[config.mk]
export PLATFORM = asap7
export DESIGN_NAME = vga_frame_grabber
export DESIGN_NICKNAME = d
export VERILOG_FILES = /design/src/rtl/vga_grab_pkg.sv /design/src/rtl/grab_fifo.sv /design/src/rtl/vga_frame_grabber.sv
export SDC_FILE = /design/constraint.sdc
export NUM_CORES = 1
export LEC_CHECK = 0
export BUFFER_PORTS_ARGS = -buffer_cell BUFx2_ASAP7_75t_R
export CORE_MARGIN = 1.2
export CORE_UTILIZATION = 60
export CORNER = BC
export DETAILED_ROUTE_END_ITERATION = 8
export PLACE_DENSITY = 0.84
export SYNTH_ARGS = -nofsm -noshare
export SYNTH_HDL_FRONTEND = slang
export SYNTH_SLANG_ARGS = --single-unit
[constraint.sdc]
# times in ps, capacitances in fF
create_clock -name clk -period 510 [get_ports clk]
set_clock_uncertainty 10 [all_clocks]
set_input_delay 51 -clock clk [delete_from_list [all_inputs] [get_ports clk]]
set_output_delay 51 -clock clk [all_outputs]
set_load 2 [all_outputs]
[src/rtl/vga_grab_pkg.sv]
// Shared types and register map for the VGA frame grabber.
package vga_grab_pkg;

  typedef enum logic [1:0] {
    StIdle    = 2'd0,
    StArmed   = 2'd1,
    StCapture = 2'd2,
    StDone    = 2'd3
  } grab_state_t;

  localparam logic [7:0] REG_DATA    = 8'd0;
  localparam logic [7:0] REG_STATUS  = 8'd1;
  localparam logic [7:0] REG_PIXCNT  = 8'd2;
  localparam logic [7:0] REG_LINECNT = 8'd3;

  localparam int unsigned CTRL_ARM   = 0;
  localparam int unsigned CTRL_ABORT = 1;
  localparam int unsigned CTRL_CONT  = 2;
  localparam int unsigned CTRL_DECIM = 3;

  localparam int unsigned STAT_STATE_LSB  = 0;
  localparam int unsigned STAT_OVERFLOW   = 2;
  localparam int unsigned STAT_UNDERFLOW  = 3;
  localparam int unsigned STAT_FRAME_DONE = 4;
  localparam int unsigned STAT_LEVEL_LSB  = 8;

  // FIFO level as reported in STATUS, clamped to the 8-bit field.
  function automatic logic [7:0] sat_level(input logic [31:0] lvl);
    return (lvl > 32'd255) ? 8'hff : lvl[7:0];
  endfunction

endpackage

[src/rtl/grab_fifo.sv]
// Single-clock FIFO with flush and level output; reading while empty returns 0.
module grab_fifo #(
  parameter int unsigned WIDTH = 24,
  parameter int unsigned DEPTH = 64
) (
  input  logic                     clk,
  input  logic                     reset,
  input  logic                     flush,
  input  logic                     push,
  input  logic                     pop,
  input  logic [WIDTH-1:0]         wdata,
  output logic [WIDTH-1:0]         rdata,
  output logic                     full,
  output logic                     empty,
  output logic [$clog2(DEPTH):0]   level
);

  localparam int unsigned AW = $clog2(DEPTH);
  localparam int unsigned LW = AW + 1;

  logic [WIDTH-1:0] mem_q [DEPTH];
  logic [AW-1:0]    wr_ptr_q, rd_ptr_q;
  logic [LW-1:0]    level_q;
  logic             push_ok, pop_ok;

  assign full  = (level_q == LW'(DEPTH));
  assign empty = (level_q == '0);
  assign level = level_q;
  assign rdata = empty ? '0 : mem_q[rd_ptr_q];

  // A push into a full FIFO is accepted only when a pop frees a slot in the same cycle.
  assign push_ok = push & (~full | pop);
  assign pop_ok  = pop & ~empty;

  always_ff @(posedge clk) begin
    if (push_ok) begin
      mem_q[wr_ptr_q] <= wdata;
    end
  end

  always_ff @(posedge clk) begin
    if (reset || flush) begin
      wr_ptr_q <= '0;
      rd_ptr_q <= '0;
      level_q  <= '0;
    end else begin
      if (push_ok) begin
        wr_ptr_q <= wr_ptr_q + AW'(1);
      end
      if (pop_ok) begin
        rd_ptr_q <= rd_ptr_q + AW'(1);
      end
      if (push_ok && !pop_ok) begin
        level_q <= level_q + LW'(1);
      end else if (pop_ok && !push_ok) begin
        level_q <= level_q - LW'(1);
      end
    end
  end

endmodule

[src/rtl/vga_frame_grabber.sv]
// Avalon-MM VGA pixel capture peripheral: taps the VGA stream into a FIFO drained by reads.
// Optional even-pixel/even-line decimation is compiled in with VGA_GRAB_DECIM_EN.
module vga_frame_grabber
  import vga_grab_pkg::*;
#(
  parameter int unsigned PIX_W      = 8,
  parameter int unsigned FIFO_DEPTH = 64,
  parameter int unsigned CNT_W      = 20
) (
  input  logic             clk,
  input  logic             reset,
  input  logic             chipselect,
  input  logic             read,
  input  logic             write,
  input  logic [7:0]       address,
  input  logic [31:0]      writedata,
  output logic [31:0]      readdata,
  input  logic [PIX_W-1:0] VGA_R,
  input  logic [PIX_W-1:0] VGA_G,
  input  logic [PIX_W-1:0] VGA_B,
  input  logic             VGA_BLANK_n,
  input  logic             pix_ce,
  input  logic             HSYNC,
  input  logic             VSYNC,
  output logic             get_img
);

  localparam int unsigned CW = 3 * PIX_W;
  localparam int unsigned LW = $clog2(FIFO_DEPTH) + 1;

  grab_state_t      state_q, state_d;
  logic             vsync_q, hsync_q;
  logic             cont_q, cont_d;
  logic             overflow_q, overflow_d;
  logic             underflow_q, underflow_d;
  logic             frame_done_q, frame_done_d;
  logic [CNT_W-1:0] pix_cnt_q, pix_cnt_d;
  logic [15:0]      line_cnt_q, line_cnt_d;

  logic             vsync_fall, hsync_fall;
  logic             ctrl_wr, data_rd, abort, arm;
  logic             in_capture, frame_edge, active, decim_ok, capture;

  logic [CW-1:0]    fifo_rdata;
  logic             fifo_full, fifo_empty;
  logic [LW-1:0]    fifo_level;

  assign vsync_fall = vsync_q & ~VSYNC;
  assign hsync_fall = hsync_q & ~HSYNC;

  assign ctrl_wr = chipselect & write & (address == REG_DATA);
  assign data_rd = chipselect & read & (address == REG_DATA);
  assign abort   = ctrl_wr & writedata[CTRL_ABORT];
  // ARM is honoured only from IDLE or DONE, and ABORT wins when both are set.
  assign arm     = ctrl_wr & writedata[CTRL_ARM] & ~writedata[CTRL_ABORT] &
                   ((state_q == StIdle) | (state_q == StDone));

  assign in_capture = (state_q == StCapture);
  assign frame_edge = in_capture & vsync_fall;
  assign active     = pix_ce & VGA_BLANK_n;
  assign capture    = in_capture & active & decim_ok;
  assign get_img    = in_capture;

`ifdef VGA_GRAB_DECIM_EN
  logic decim_q, decim_d;
  logic parity_q, parity_d;

  assign decim_ok = ~decim_q | (~parity_q & ~line_cnt_q[0]);
  assign decim_d  = arm ? writedata[CTRL_DECIM] : decim_q;

  always_comb begin
    parity_d = parity_q;
    if (hsync_fall || vsync_fall || arm) begin
      parity_d = 1'b0;
    end else if (active) begin
      parity_d = ~parity_q;
    end
  end

  always_ff @(posedge clk) begin
    if (reset) begin
      decim_q  <= 1'b0;
      parity_q <= 1'b0;
    end else begin
      decim_q  <= decim_d;
      parity_q <= parity_d;
    end
  end

  logic unused_wdata;
  assign unused_wdata = ^writedata[31:CTRL_DECIM+1];
`else
  assign decim_ok = 1'b1;

  logic unused_wdata;
  assign unused_wdata = ^writedata[31:CTRL_DECIM];
`endif

  grab_fifo #(
    .WIDTH (CW),
    .DEPTH (FIFO_DEPTH)
  ) u_fifo (
    .clk   (clk),
    .reset (reset),
    .flush (abort | arm),
    .push  (capture),
    .pop   (data_rd),
    .wdata ({VGA_R, VGA_G, VGA_B}),
    .rdata (fifo_rdata),
    .full  (fifo_full),
    .empty (fifo_empty),
    .level (fifo_level)
  );

  always_comb begin
    state_d = state_q;
    if (abort) begin
      state_d = StIdle;
    end else begin
      unique case (state_q)
        StIdle:    if (arm) state_d = StArmed;
        StArmed:   if (vsync_fall) state_d = StCapture;
        StCapture: if (vsync_fall && !cont_q) state_d = StDone;
        StDone:    if (arm) state_d = StArmed;
        default:   state_d = StIdle;
      endcase
    end
  end

  always_comb begin
    cont_d       = arm ? writedata[CTRL_CONT] : cont_q;
    // A dropped pixel is one pushed while full with no pop freeing a slot.
    overflow_d   = overflow_q | (capture & fifo_full & ~data_rd);
    underflow_d  = underflow_q | (data_rd & fifo_empty);
    frame_done_d = frame_done_q | frame_edge;
    pix_cnt_d    = pix_cnt_q;
    line_cnt_d   = line_cnt_q;
    if (capture) begin
      pix_cnt_d = pix_cnt_q + CNT_W'(1);
    end
    if (in_capture && hsync_fall) begin
      line_cnt_d = line_cnt_q + 16'd1;
    end
    if (frame_edge && cont_q) begin
      pix_cnt_d  = '0;
      line_cnt_d = '0;
    end
    if (arm) begin
      overflow_d   = 1'b0;
      underflow_d  = 1'b0;
      frame_done_d = 1'b0;
      pix_cnt_d    = '0;
      line_cnt_d   = '0;
    end
  end

  always_ff @(posedge clk) begin
    if (reset) begin
      state_q      <= StIdle;
      vsync_q      <= 1'b0;
      hsync_q      <= 1'b0;
      cont_q       <= 1'b0;
      overflow_q   <= 1'b0;
      underflow_q  <= 1'b0;
      frame_done_q <= 1'b0;
      pix_cnt_q    <= '0;
      line_cnt_q   <= '0;
    end else begin
      state_q      <= state_d;
      vsync_q      <= VSYNC;
      hsync_q      <= HSYNC;
      cont_q       <= cont_d;
      overflow_q   <= overflow_d;
      underflow_q  <= underflow_d;
      frame_done_q <= frame_done_d;
      pix_cnt_q    <= pix_cnt_d;
      line_cnt_q   <= line_cnt_d;
    end
  end

  always_comb begin
    readdata = '0;
    case (address)
      REG_DATA: readdata[31 -: CW] = fifo_rdata;
      REG_STATUS: begin
        readdata[STAT_STATE_LSB +: 2]  = state_q;
        readdata[STAT_OVERFLOW]        = overflow_q;
        readdata[STAT_UNDERFLOW]       = underflow_q;
        readdata[STAT_FRAME_DONE]      = frame_done_q;
        readdata[STAT_LEVEL_LSB +: 8]  = sat_level(32'(fifo_level));
      end
      REG_PIXCNT:  readdata = 32'(pix_cnt_q);
      REG_LINECNT: readdata = 32'(line_cnt_q);
      default:     readdata = '0;
    endcase
  end

endmodule
==> impl_metrics.toml, run 1 <==
[synth]
synth_flop_cell = "DFFHQNx1"
postSynthCellCount = 8792
yosys.area.top_type = "DFFHQNx1"
syn_area_per_cell_um2 = 0.124
synthTopCellsByCount = "DFFHQNx1 (1605), AO21x1 (1435), NOR2x1 (1049)"
netlist_area_mm2 = 0.00109
synth_cell_types = 36
yosysWarnings = 1
syn_nets = 8866
ys_ff_latch = 1605
synth_seq_area_share_pct = 42.8
synthArstFlopShare_pct = 0
synth_top_cells_by_area = "DFFHQNx1 (43%), AO21x1 (11%), NOR2x1 (8.4%)"
synth.top_cell.area_share_pct = 42.8
synthMostInstantiatedCell = "DFFHQNx1"

[pwr]
power_mw = 9.17
combPwrFrac_pct = 1.8
total_leakage_power_nw = 814
p_sw_mw = 1.85
internal-power_mw = 7.33
power_density_mw_per_mm2 = 8220
swShare_pct = 20.1
clockPowerShare_pct = 46.5
pwr-share-seq_pct = 51.7
ir_worst_vdd_v = 0.00608

[setup_path]
crit_type = "reg -> out"
cp-start-kind = "register"
arrival_ps = 447
worstPathRequired_ps = 449
path_max_fanout = 75
cp-end-kind = "output pin"

[place]
io_buffer_count = 76
dp_hpwl_um = 15400
place_congestion = 0.595
placed_area_mm2 = 0.00107

[clock_network]
clk_latency_ps = 87
cts.sinks = 1605
cts_tree = "built"
clk_path_buf_depth = 3
clockRootBuffer = "BUFx16f"
clk_pin_slew_ps = 16
numCtsBuffers = 80
htree_num_levels = 3

[floorplanning]
pin_count = 106
die_w_um = 45.1
core-area_mm2 = 0.00181
fp-row-count = 157
dieArea_mm2 = 0.00203
die_h_um = 45.1
initial_core_util_pct = 60.5

[timing]
max_freq_mhz = 1970
hold_viol = 0
drv_slew = 0
rsz0062_at_grt = "false"
relSlewSlack_pct = 12.3
fin_crit_ps = 508
min_period_over_period_pct = 99.6
worst-slew-pin-transition_ps = 281
setup_viol = 0
tns_ps = 0

[grt]
grt_pass1_wl_um = 37000
grt_max_degree = 81
grt_overflow_total = 0
grt_usage_pct = 14.2
grt_pass1_vias = 65800

[finish]
fill_cells = 8459
design_area_mm2 = 0.00112
multiInputGateArea_um2 = 531
n_antenna_cell = 0
register_area_um2 = 468
final_nets = 8406
area_delta_synth_final_pct = 2.11
layout-drive-gt1-share_pct = 23.1

[drt]
ant_nets = 0
drc_errors = 0
firstDrtPassIters = 5
wl_per_cell_um = 2.87
drt_iter0_markers = 2038
drt-total-wl_um = 25200
num_vias = 75649
post_drt_via_cell_ratio = 8.61

[min_path]
hold_class = "in -> reg"

[run]
cap_violations = 0

[status]
status = "complete, no violations"
## cell type report
cell class	instances	area share [%]
clock buffer	128	3.89
multi-input combinational	5654	47.6
sequential	1605	41.9
timing repair buffer	299	2.63
inverter	692	2.72
clock inverter	17	0.235
tap	393	1.03
## stage by stage
| stage | cells | util [%] | hold WS (ps) | setup slack, ps |
|---|---|---|---|---|
| 3_3_place_gp | 8617 | 59.1 | 26.4 | 99.7 |
| 6_report | 8788 | 61.8 | 10.3 | 2.16 |
| 5_1_grt | 8788 | 61.8 | 7.54 | 5.62 |
| 4_1_cts | 8784 | 61.8 | 0.999 | 3.53 |
| 3_5_place_dp | 8617 | 59.1 | 27.0 | 100 |
| 2_1_floorplan | 8792 | - | 25.3 | 178 |
## cells by family after synthesis
logic type	share of synthesized area (%)
and+or+nand+nor	23.1
AOI/OAI and AO/OA	25.2
DFF	42.8
buffers and inverters	8.65
xor gates and xnor gates	0.265
adders and majority gates	0.0187
## final timing paths
| path | start | to | slack, ps | cells past startpoint |
|---|---|---|---|---|
| max | register | readdata[31] | 2 | 8 |
| min | VGA_R[3] | u_fifo.mem_q[31][19] | 10 | 2 |
| max reg2reg | state_q[0] | u_fifo.mem_q[57][19] | 111 | 9 |
| min reg2reg | frame_done_q | frame_done_q | 28 | 1 |
## cell usage in the layout, fill, tap and decap left out, types with 3 or more instances in the layout
cell type     n
BUFx4f       14
AO21x1     1435
BUFx16f       9
DFFHQNx3      3
OAI21x1      32
OR2x2        44
AND3x1      185
OAI22x1       4
AOI21x1       8
OR3x1       327
INVx1       688
NAND2x1    1024
DFFHQNx1   1601
OA33x2       25
AO32x1        8
AO22x1       21
AOI211x1      7
NAND2x2       8
BUFx24       79
BUFx6f       77
XOR2x2        8
BUFx3       123
OA211x2     698
OA21x2      518
OR5x1        11
AND4x1       18
AND2x2      170
AO221x1       7
OR4x1        17
BUFx12       15
XNOR2x2       9
NOR2x1     1049
AO33x2        5
BUFx2       109
AND5x1        7
INVx3        10
## power by group through the flow
stage                     Clock [mW]  Sequential [mW]  Combinational [mW]
after floorplan                    0             4.92               0.140
after global placement             0             4.92               0.158
after detailed placement           0             4.92               0.160
after CTS                       4.25             4.75               0.163
after global routing            4.38             4.74               0.170
final                           4.26             4.74               0.165
## what timing repair did
item	in CTS	in global routing
setup buffers	0	4
hold endpoints to repair	17	0
hold buffers	22	0
gates resized for setup	0	2
setup endpoints to repair	0	13
## critical path, stage by stage (launching register included)
cell and delay, ps:
DFFHQNx3 77, BUFx6f 30, BUFx10 25, OA211x2 44, OR3x1 22, OA211x2 26, OR3x1 27, AO32x1 31
BUFx2 18
## registers in the layout (all words and copies together) (netlist names), 2 cells and up, named ones only
signal / count
line_cnt_q: 16
pix_cnt_q: 20
state_q: 2
u_fifo.level: 7
u_fifo.mem_q: 1536
u_fifo.rd_ptr_q: 6
u_fifo.wr_ptr_q: 6
## layer usage
metal / wire length, um / vias up / part of all wire (%) / global-route usage [%]
M1: - / 28245 / - / -
M2: 8490 / 41169 / 34 / 33.9
M3: 12300 / 5817 / 49 / 29.4
M4: 3760 / 399 / 15 / 3.15
M5: 605 / 13 / 2.4 / 2.42
M6: 21 / 6 / 0.083 / 0.0720
M7: 22 / - / 0.087 / 0.108
(Power assumes the default switching activity.)
==> run 2, diff against run 1 <==
- clock period: 510 -> 620 ps (I/O delays scaled with it)
==> impl_metrics.toml, run 2 (same netlist as run 1, synthesis figures left out) <==
[pwr]
p_sw_mw = 1.50
pwr-share-seq_pct = 51.9
clockPowerShare_pct = 46.3
power_density_mw_per_mm2 = 6790
total_leakage_power_nw = 799
combPwrFrac_pct = 1.8
swShare_pct = 20.0
ir_worst_vdd_v = 0.00489
power_mw = 7.51
internal-power_mw = 6.01

[timing]
rsz0062_at_grt = "false"
worst-slew-pin-transition_ps = 301
max_freq_mhz = 1790
relSlewSlack_pct = 5.89
hold_viol = 0
min_period_over_period_pct = 90.0
setup_ws_ps = 61.7
fin_crit_ps = 558
tns_ps = 0
holdWs_ps = 17.7
drv_slew = 0
setup_viol = 0

[finish]
layout-drive-gt1-share_pct = 22.4
multiInputGateArea_um2 = 531
fin_util_pct = 61.2
mostFrequentLayoutCell = "DFFHQNx1"
largest_reg_flops = 1536
fill_cells = 8642
register_area_um2 = 468
most-common-layout-cells = "DFFHQNx1 (1601), AO21x1 (1435), NOR2x1 (1049)"
final_nets = 8325
n_antenna_cell = 0
area_delta_synth_final_pct = 1.17
regMostFlops = "u_fifo.mem_q"
reg_top3 = "u_fifo.mem_q (1536), pix_cnt_q (20), line_cnt_q (16)"

[setup_path]
crit_chain = "BUFx6f -> BUFx6f -> OA211x2 -> OR3x1 -> AND3x1 -> OR3x1 -> AND3x1 -> OR3x1 -> BUFx2"
crit_top_cell = "OR3x1"
crit_type = "reg -> out"
worstPathRequired_ps = 548
cp-start-kind = "register"
r2r_cells = 6
path_max_fanout = 76
cp-end-kind = "output pin"
cp_slowest_cell = "DFFHQNx3"
regToRegEndpoint = "u_fifo.mem_q[55][22]"
r2r_slack_ps = 185
arrival_ps = 486
r2r_start = "u_fifo.level[0]"
critPathMaxStageDelay_ps = 81

[place]
place_ws_ps = 136
place_congestion = 0.582
io_buffer_count = 76
dp_hpwl_um = 14700

[grt]
grt_max_degree = 154
grt_pass1_wl_um = 36900
grt_overflow_total = 0
grt_usage_pct = 14.1
grt_pass1_vias = 65524

[min_path]
min_from = "VSYNC"
worstHoldEndpoint = "frame_done_q"
hold_class = "in -> reg"
worstHoldPathCells = 5

[clock_network]
clk_latency_ps = 79
cts_resized = 0
numCtsBuffers = 79
clk_path_buf_depth = 3
clk_pin_slew_ps = 14
htree_num_levels = 3
cts.sinks = 1605
cts_tree = "built"
clockRootBuffer = "BUFx16f"
post_cts.repair.setup_buffers = 0

[drt]
dr_wl_m3_um = 12300
post_drt_via_cell_ratio = 8.64
drt-total-wl_um = 24900
wl_m4_um = 3720
drt_iter0_markers = 2124
num_vias = 75212
wl_per_cell_um = 2.86
wl_m2_um = 8280
ant_nets = 0
drc_errors = 0
firstDrtPassIters = 4

[run]
cap_violations = 0

[floorplanning]
initial_core_util_pct = 60.5
die_w_um = 45.1
dieArea_mm2 = 0.00203
die_h_um = 45.1
pin_count = 106
fp-row-count = 157
core-area_mm2 = 0.00181

[status]
status = "complete, no violations"
-- run 2: cell count changes in the layout (fill, tap and decap cells not counted), sizes merged --
cell	change
CKINVDC	-4
INV	+5
BUF	-81
-- run 2: repair_timing --
item	CTS	global route
hold buffers	15	0
endpoints found under the hold margin	24	0
endpoints found under the setup margin	0	0
-- run 2: how the worst max path moves through the flow --
| stage | slack (ps) | endpoint | startpoint |
|---|---|---|---|
| global placement | 142 | u_fifo.mem_q[43][15] | address[1] |
| finish | 62 | readdata[8] | register |
| global route | 48 | readdata[8] | register |
| detailed placement | 136 | u_fifo.mem_q[43][18] | address[1] |
| floorplan | 277 | u_fifo.level[6] | address[1] |
| CTS | 67 | readdata[22] | register |
-- run 2: power by group through the flow --
stage          Sequential [mW]  Clock (mW)  Combinational [mW]
2_1_floorplan             4.04           0               0.115
3_3_place_gp              4.04           0               0.129
3_5_place_dp              4.04           0               0.131
4_1_cts                   3.91        3.47               0.133
5_1_grt                   3.90        3.57               0.138
6_report                  3.90        3.48               0.134
-- run 2: per-stage QoR --
step                instance area (um^2)  instances
global route                        1110       8708
detailed placement                  1060       8548
floorplan                           1090       8792
global placement                    1060       8548
finish                              1110       8708
CTS                                 1110       8708
-- run 2: worst max-delay path, delay by kind of cell (launching register included) --
kind	cells	cell delay [ps]
DFF	1	81
buffers and inverters	3	86
AOI/OAI and AO/OA	1	60
and+or+nand+nor	5	116
-- run 2: layout make-up --
| cell class | count | area share [%] |
|---|---|---|
| Multi-Input combinational cell | 5654 | 48.0 |
| Sequential cell | 1605 | 42.3 |
| Clock buffer | 127 | 3.90 |
| Inverter | 692 | 2.74 |
| Timing Repair Buffer | 219 | 1.83 |
| Tap cell | 393 | 1.04 |
| Clock inverter | 18 | 0.149 |
-- run 2: routing by layer --
layer  global-route usage [%]  vias to the layer above
M4                       3.83                      413
M7                          0                        -
M6                          0                        2
M5                       2.30                       10
M1                          -                    28083
M3                       29.7                     5653
M2                       32.7                    41051
==> run 3, diff against run 2 <==
- SYNTH_HIERARCHICAL: unset -> 1
- SYNTH_MINIMUM_KEEP_SIZE: unset -> 0
==> impl_metrics.toml, run 3 <==
[clock_network]
cts.sinks = 1605
clk_path_buf_depth = 3
post_cts.repair.setup_buffers = 0
clockRootBuffer = "BUFx16f"
clk_pin_slew_ps = 14
numCtsBuffers = 79
cts_tree = "built"
cts_resized = 0
clk_latency_ps = 82
htree_num_levels = 3

[synth]
synth.top_cell.area_share_pct = 43.0
netlist_area_mm2 = 0.00109
syn_area_per_cell_um2 = 0.127
synth_top_cells_by_area = "DFFHQNx1 (43%), AO21x1 (10%), NOR2x1 (9.9%)"
ys_ff_latch = 1605
synthTopCellsByCount = "DFFHQNx1 (1605), AO21x1 (1255), NOR2x1 (1227)"
synthArstFlopShare_pct = 0
synth_flop_cell = "DFFHQNx1"
synth_seq_area_share_pct = 43.0
synth_cell_types = 50
yosys.area.top_type = "DFFHQNx1"
yosysWarnings = 33
synthMostInstantiatedCell = "DFFHQNx1"
syn_nets = 8653
postSynthCellCount = 8579

[setup_path]
r2r_start = "state_q[1]"
arrival_ps = 524
worstPathRequired_ps = 548
crit_type = "reg -> out"
cp-start-kind = "register"
critPathMaxStageDelay_ps = 86
cp_slowest_cell = "DFFHQNx3"
crit_chain = "INVx6 -> BUFx6f -> NAND2x1 -> AO33x2 -> OR4x1 -> OA211x2 -> AO32x1 -> NAND2x1 -> OA211x2 -> AOI211x1 -> BUFx2"
cp-end-kind = "output pin"
path_max_fanout = 53

[drt]
num_vias = 73033
drc_errors = 0
drt-total-wl_um = 24100
drt_iter0_markers = 1767
wl_per_cell_um = 2.83
post_drt_via_cell_ratio = 8.58
firstDrtPassIters = 5
ant_nets = 0

[timing]
max_freq_mhz = 1680
worst-slew-pin-transition_ps = 297
min_period_over_period_pct = 96.1
hold_viol = 0
rsz0062_at_grt = "false"
drv_slew = 0
tns_ps = 0
setup_viol = 0
relSlewSlack_pct = 7.05
fin_crit_ps = 596
setup_ws_ps = 24.1
holdWs_ps = 18.6

[place]
place_ws_ps = 132
io_buffer_count = 76
dp_hpwl_um = 14000
place_congestion = 0.581

[floorplanning]
die_w_um = 45.0
pin_count = 106
fp-row-count = 157
dieArea_mm2 = 0.00202
core-area_mm2 = 0.00180
initial_core_util_pct = 60.4
die_h_um = 45.0

[finish]
largest_reg_flops = 1536
mostFrequentLayoutCell = "DFFHQNx1"
n_antenna_cell = 0
area_delta_synth_final_pct = 0.640
reg_top3 = "u_fifo/mem_q (1536), pix_cnt_q (20), line_cnt_q (16)"
fill_cells = 8385
regMostFlops = "u_fifo/mem_q"
most-common-layout-cells = "DFFHQNx1 (1603), AO21x1 (1255), NOR2x1 (1226)"
layout-drive-gt1-share_pct = 20.3
fin_util_pct = 60.7
final_nets = 8126

[min_path]
hold_class = "in -> reg"
min_from = "reset"

[pwr]
ir_worst_vdd_v = 0.00380
power_density_mw_per_mm2 = 6790
total_leakage_power_nw = 769

[run]
cap_violations = 0

[grt]
grt_pass1_wl_um = 35500
grt_overflow_total = 0
grt_usage_pct = 13.8
grt_max_degree = 169
grt_pass1_vias = 63852

[status]
status = "complete, no violations"
run 3: repair_timing:
item	in CTS	in global routing
endpoints found under the setup margin	0	0
endpoints found under the hold margin	18	0
hold buffers	18	0
run 3: area by class of cell:
class | instances | area (um^2) | share of cell area, %
tap | 393 | 11.5 | 1.05
sequential | 1605 | 468 | 42.7
clock buffer | 125 | 41.1 | 3.75
clock inverter | 19 | 3.08 | 0.281
timing repair buffer | 207 | 18.8 | 1.72
inverter | 698 | 30.7 | 2.80
multi-input combinational | 5461 | 522 | 47.7
run 3: path summary, 6_finish.rpt:
kind                           to  slack (ps)  depth (start not counted)
max                  readdata[10]          24                         11
min                        cont_q          19                          5
max reg2reg  u_fifo/mem_q[32][14]         180                          6
min reg2reg  u_fifo/mem_q[23][10]          29                          1
run 3: cell families (layout without fill, tap and decap cells):
logic type,Yosys count,count (layout),share of synthesized area [%]
fa+ha+maj,1,1,0.0187
simple gates,2974,2974,24.7
xor+xnor,15,15,0.221
compound gates,2471,2471,23.1
buf+inv,1513,1049,9.04
flops,1605,1605,43.0
run 3: worst max-delay path: cells and delay by family (launching register included):
kind | cells | cell delay [ps]
compound gates | 5 | 129
flops | 1 | 86
simple gates | 3 | 49
buf+inv | 3 | 119
run 3: per-layer routing:
layer  global-route usage [%]  vias to the layer above  routed length [um]
M6                      0.140                        8                  28
M7                      0.123                        -                  24
M3                       28.9                     5423               11800
M1                          -                    27396                   -
M4                       3.44                      341                3500
M2                       32.4                    39855                8240
M5                       2.03                       10                 465
run 3: report_power, final:
| part | total [mW] | switching (mW) | internal (mW) |
|---|---|---|---|
| Combinational | 0.133 | 0.0940 | 0.0388 |
| Sequential | 3.90 | 0.00769 | 3.90 |
| Clock | 3.40 | 1.41 | 1.99 |
run 3: per-stage QoR:
step / instance area, um^2 / total power, mW / cells
finish: 1100 / 7.44 / 8508
global route: 1100 / 7.54 / 8508
CTS: 1100 / 7.44 / 8507
detailed placement: 1050 / 4.18 / 8345
global placement: 1050 / 4.18 / 8345
floorplan: 1090 / 4.16 / 8579
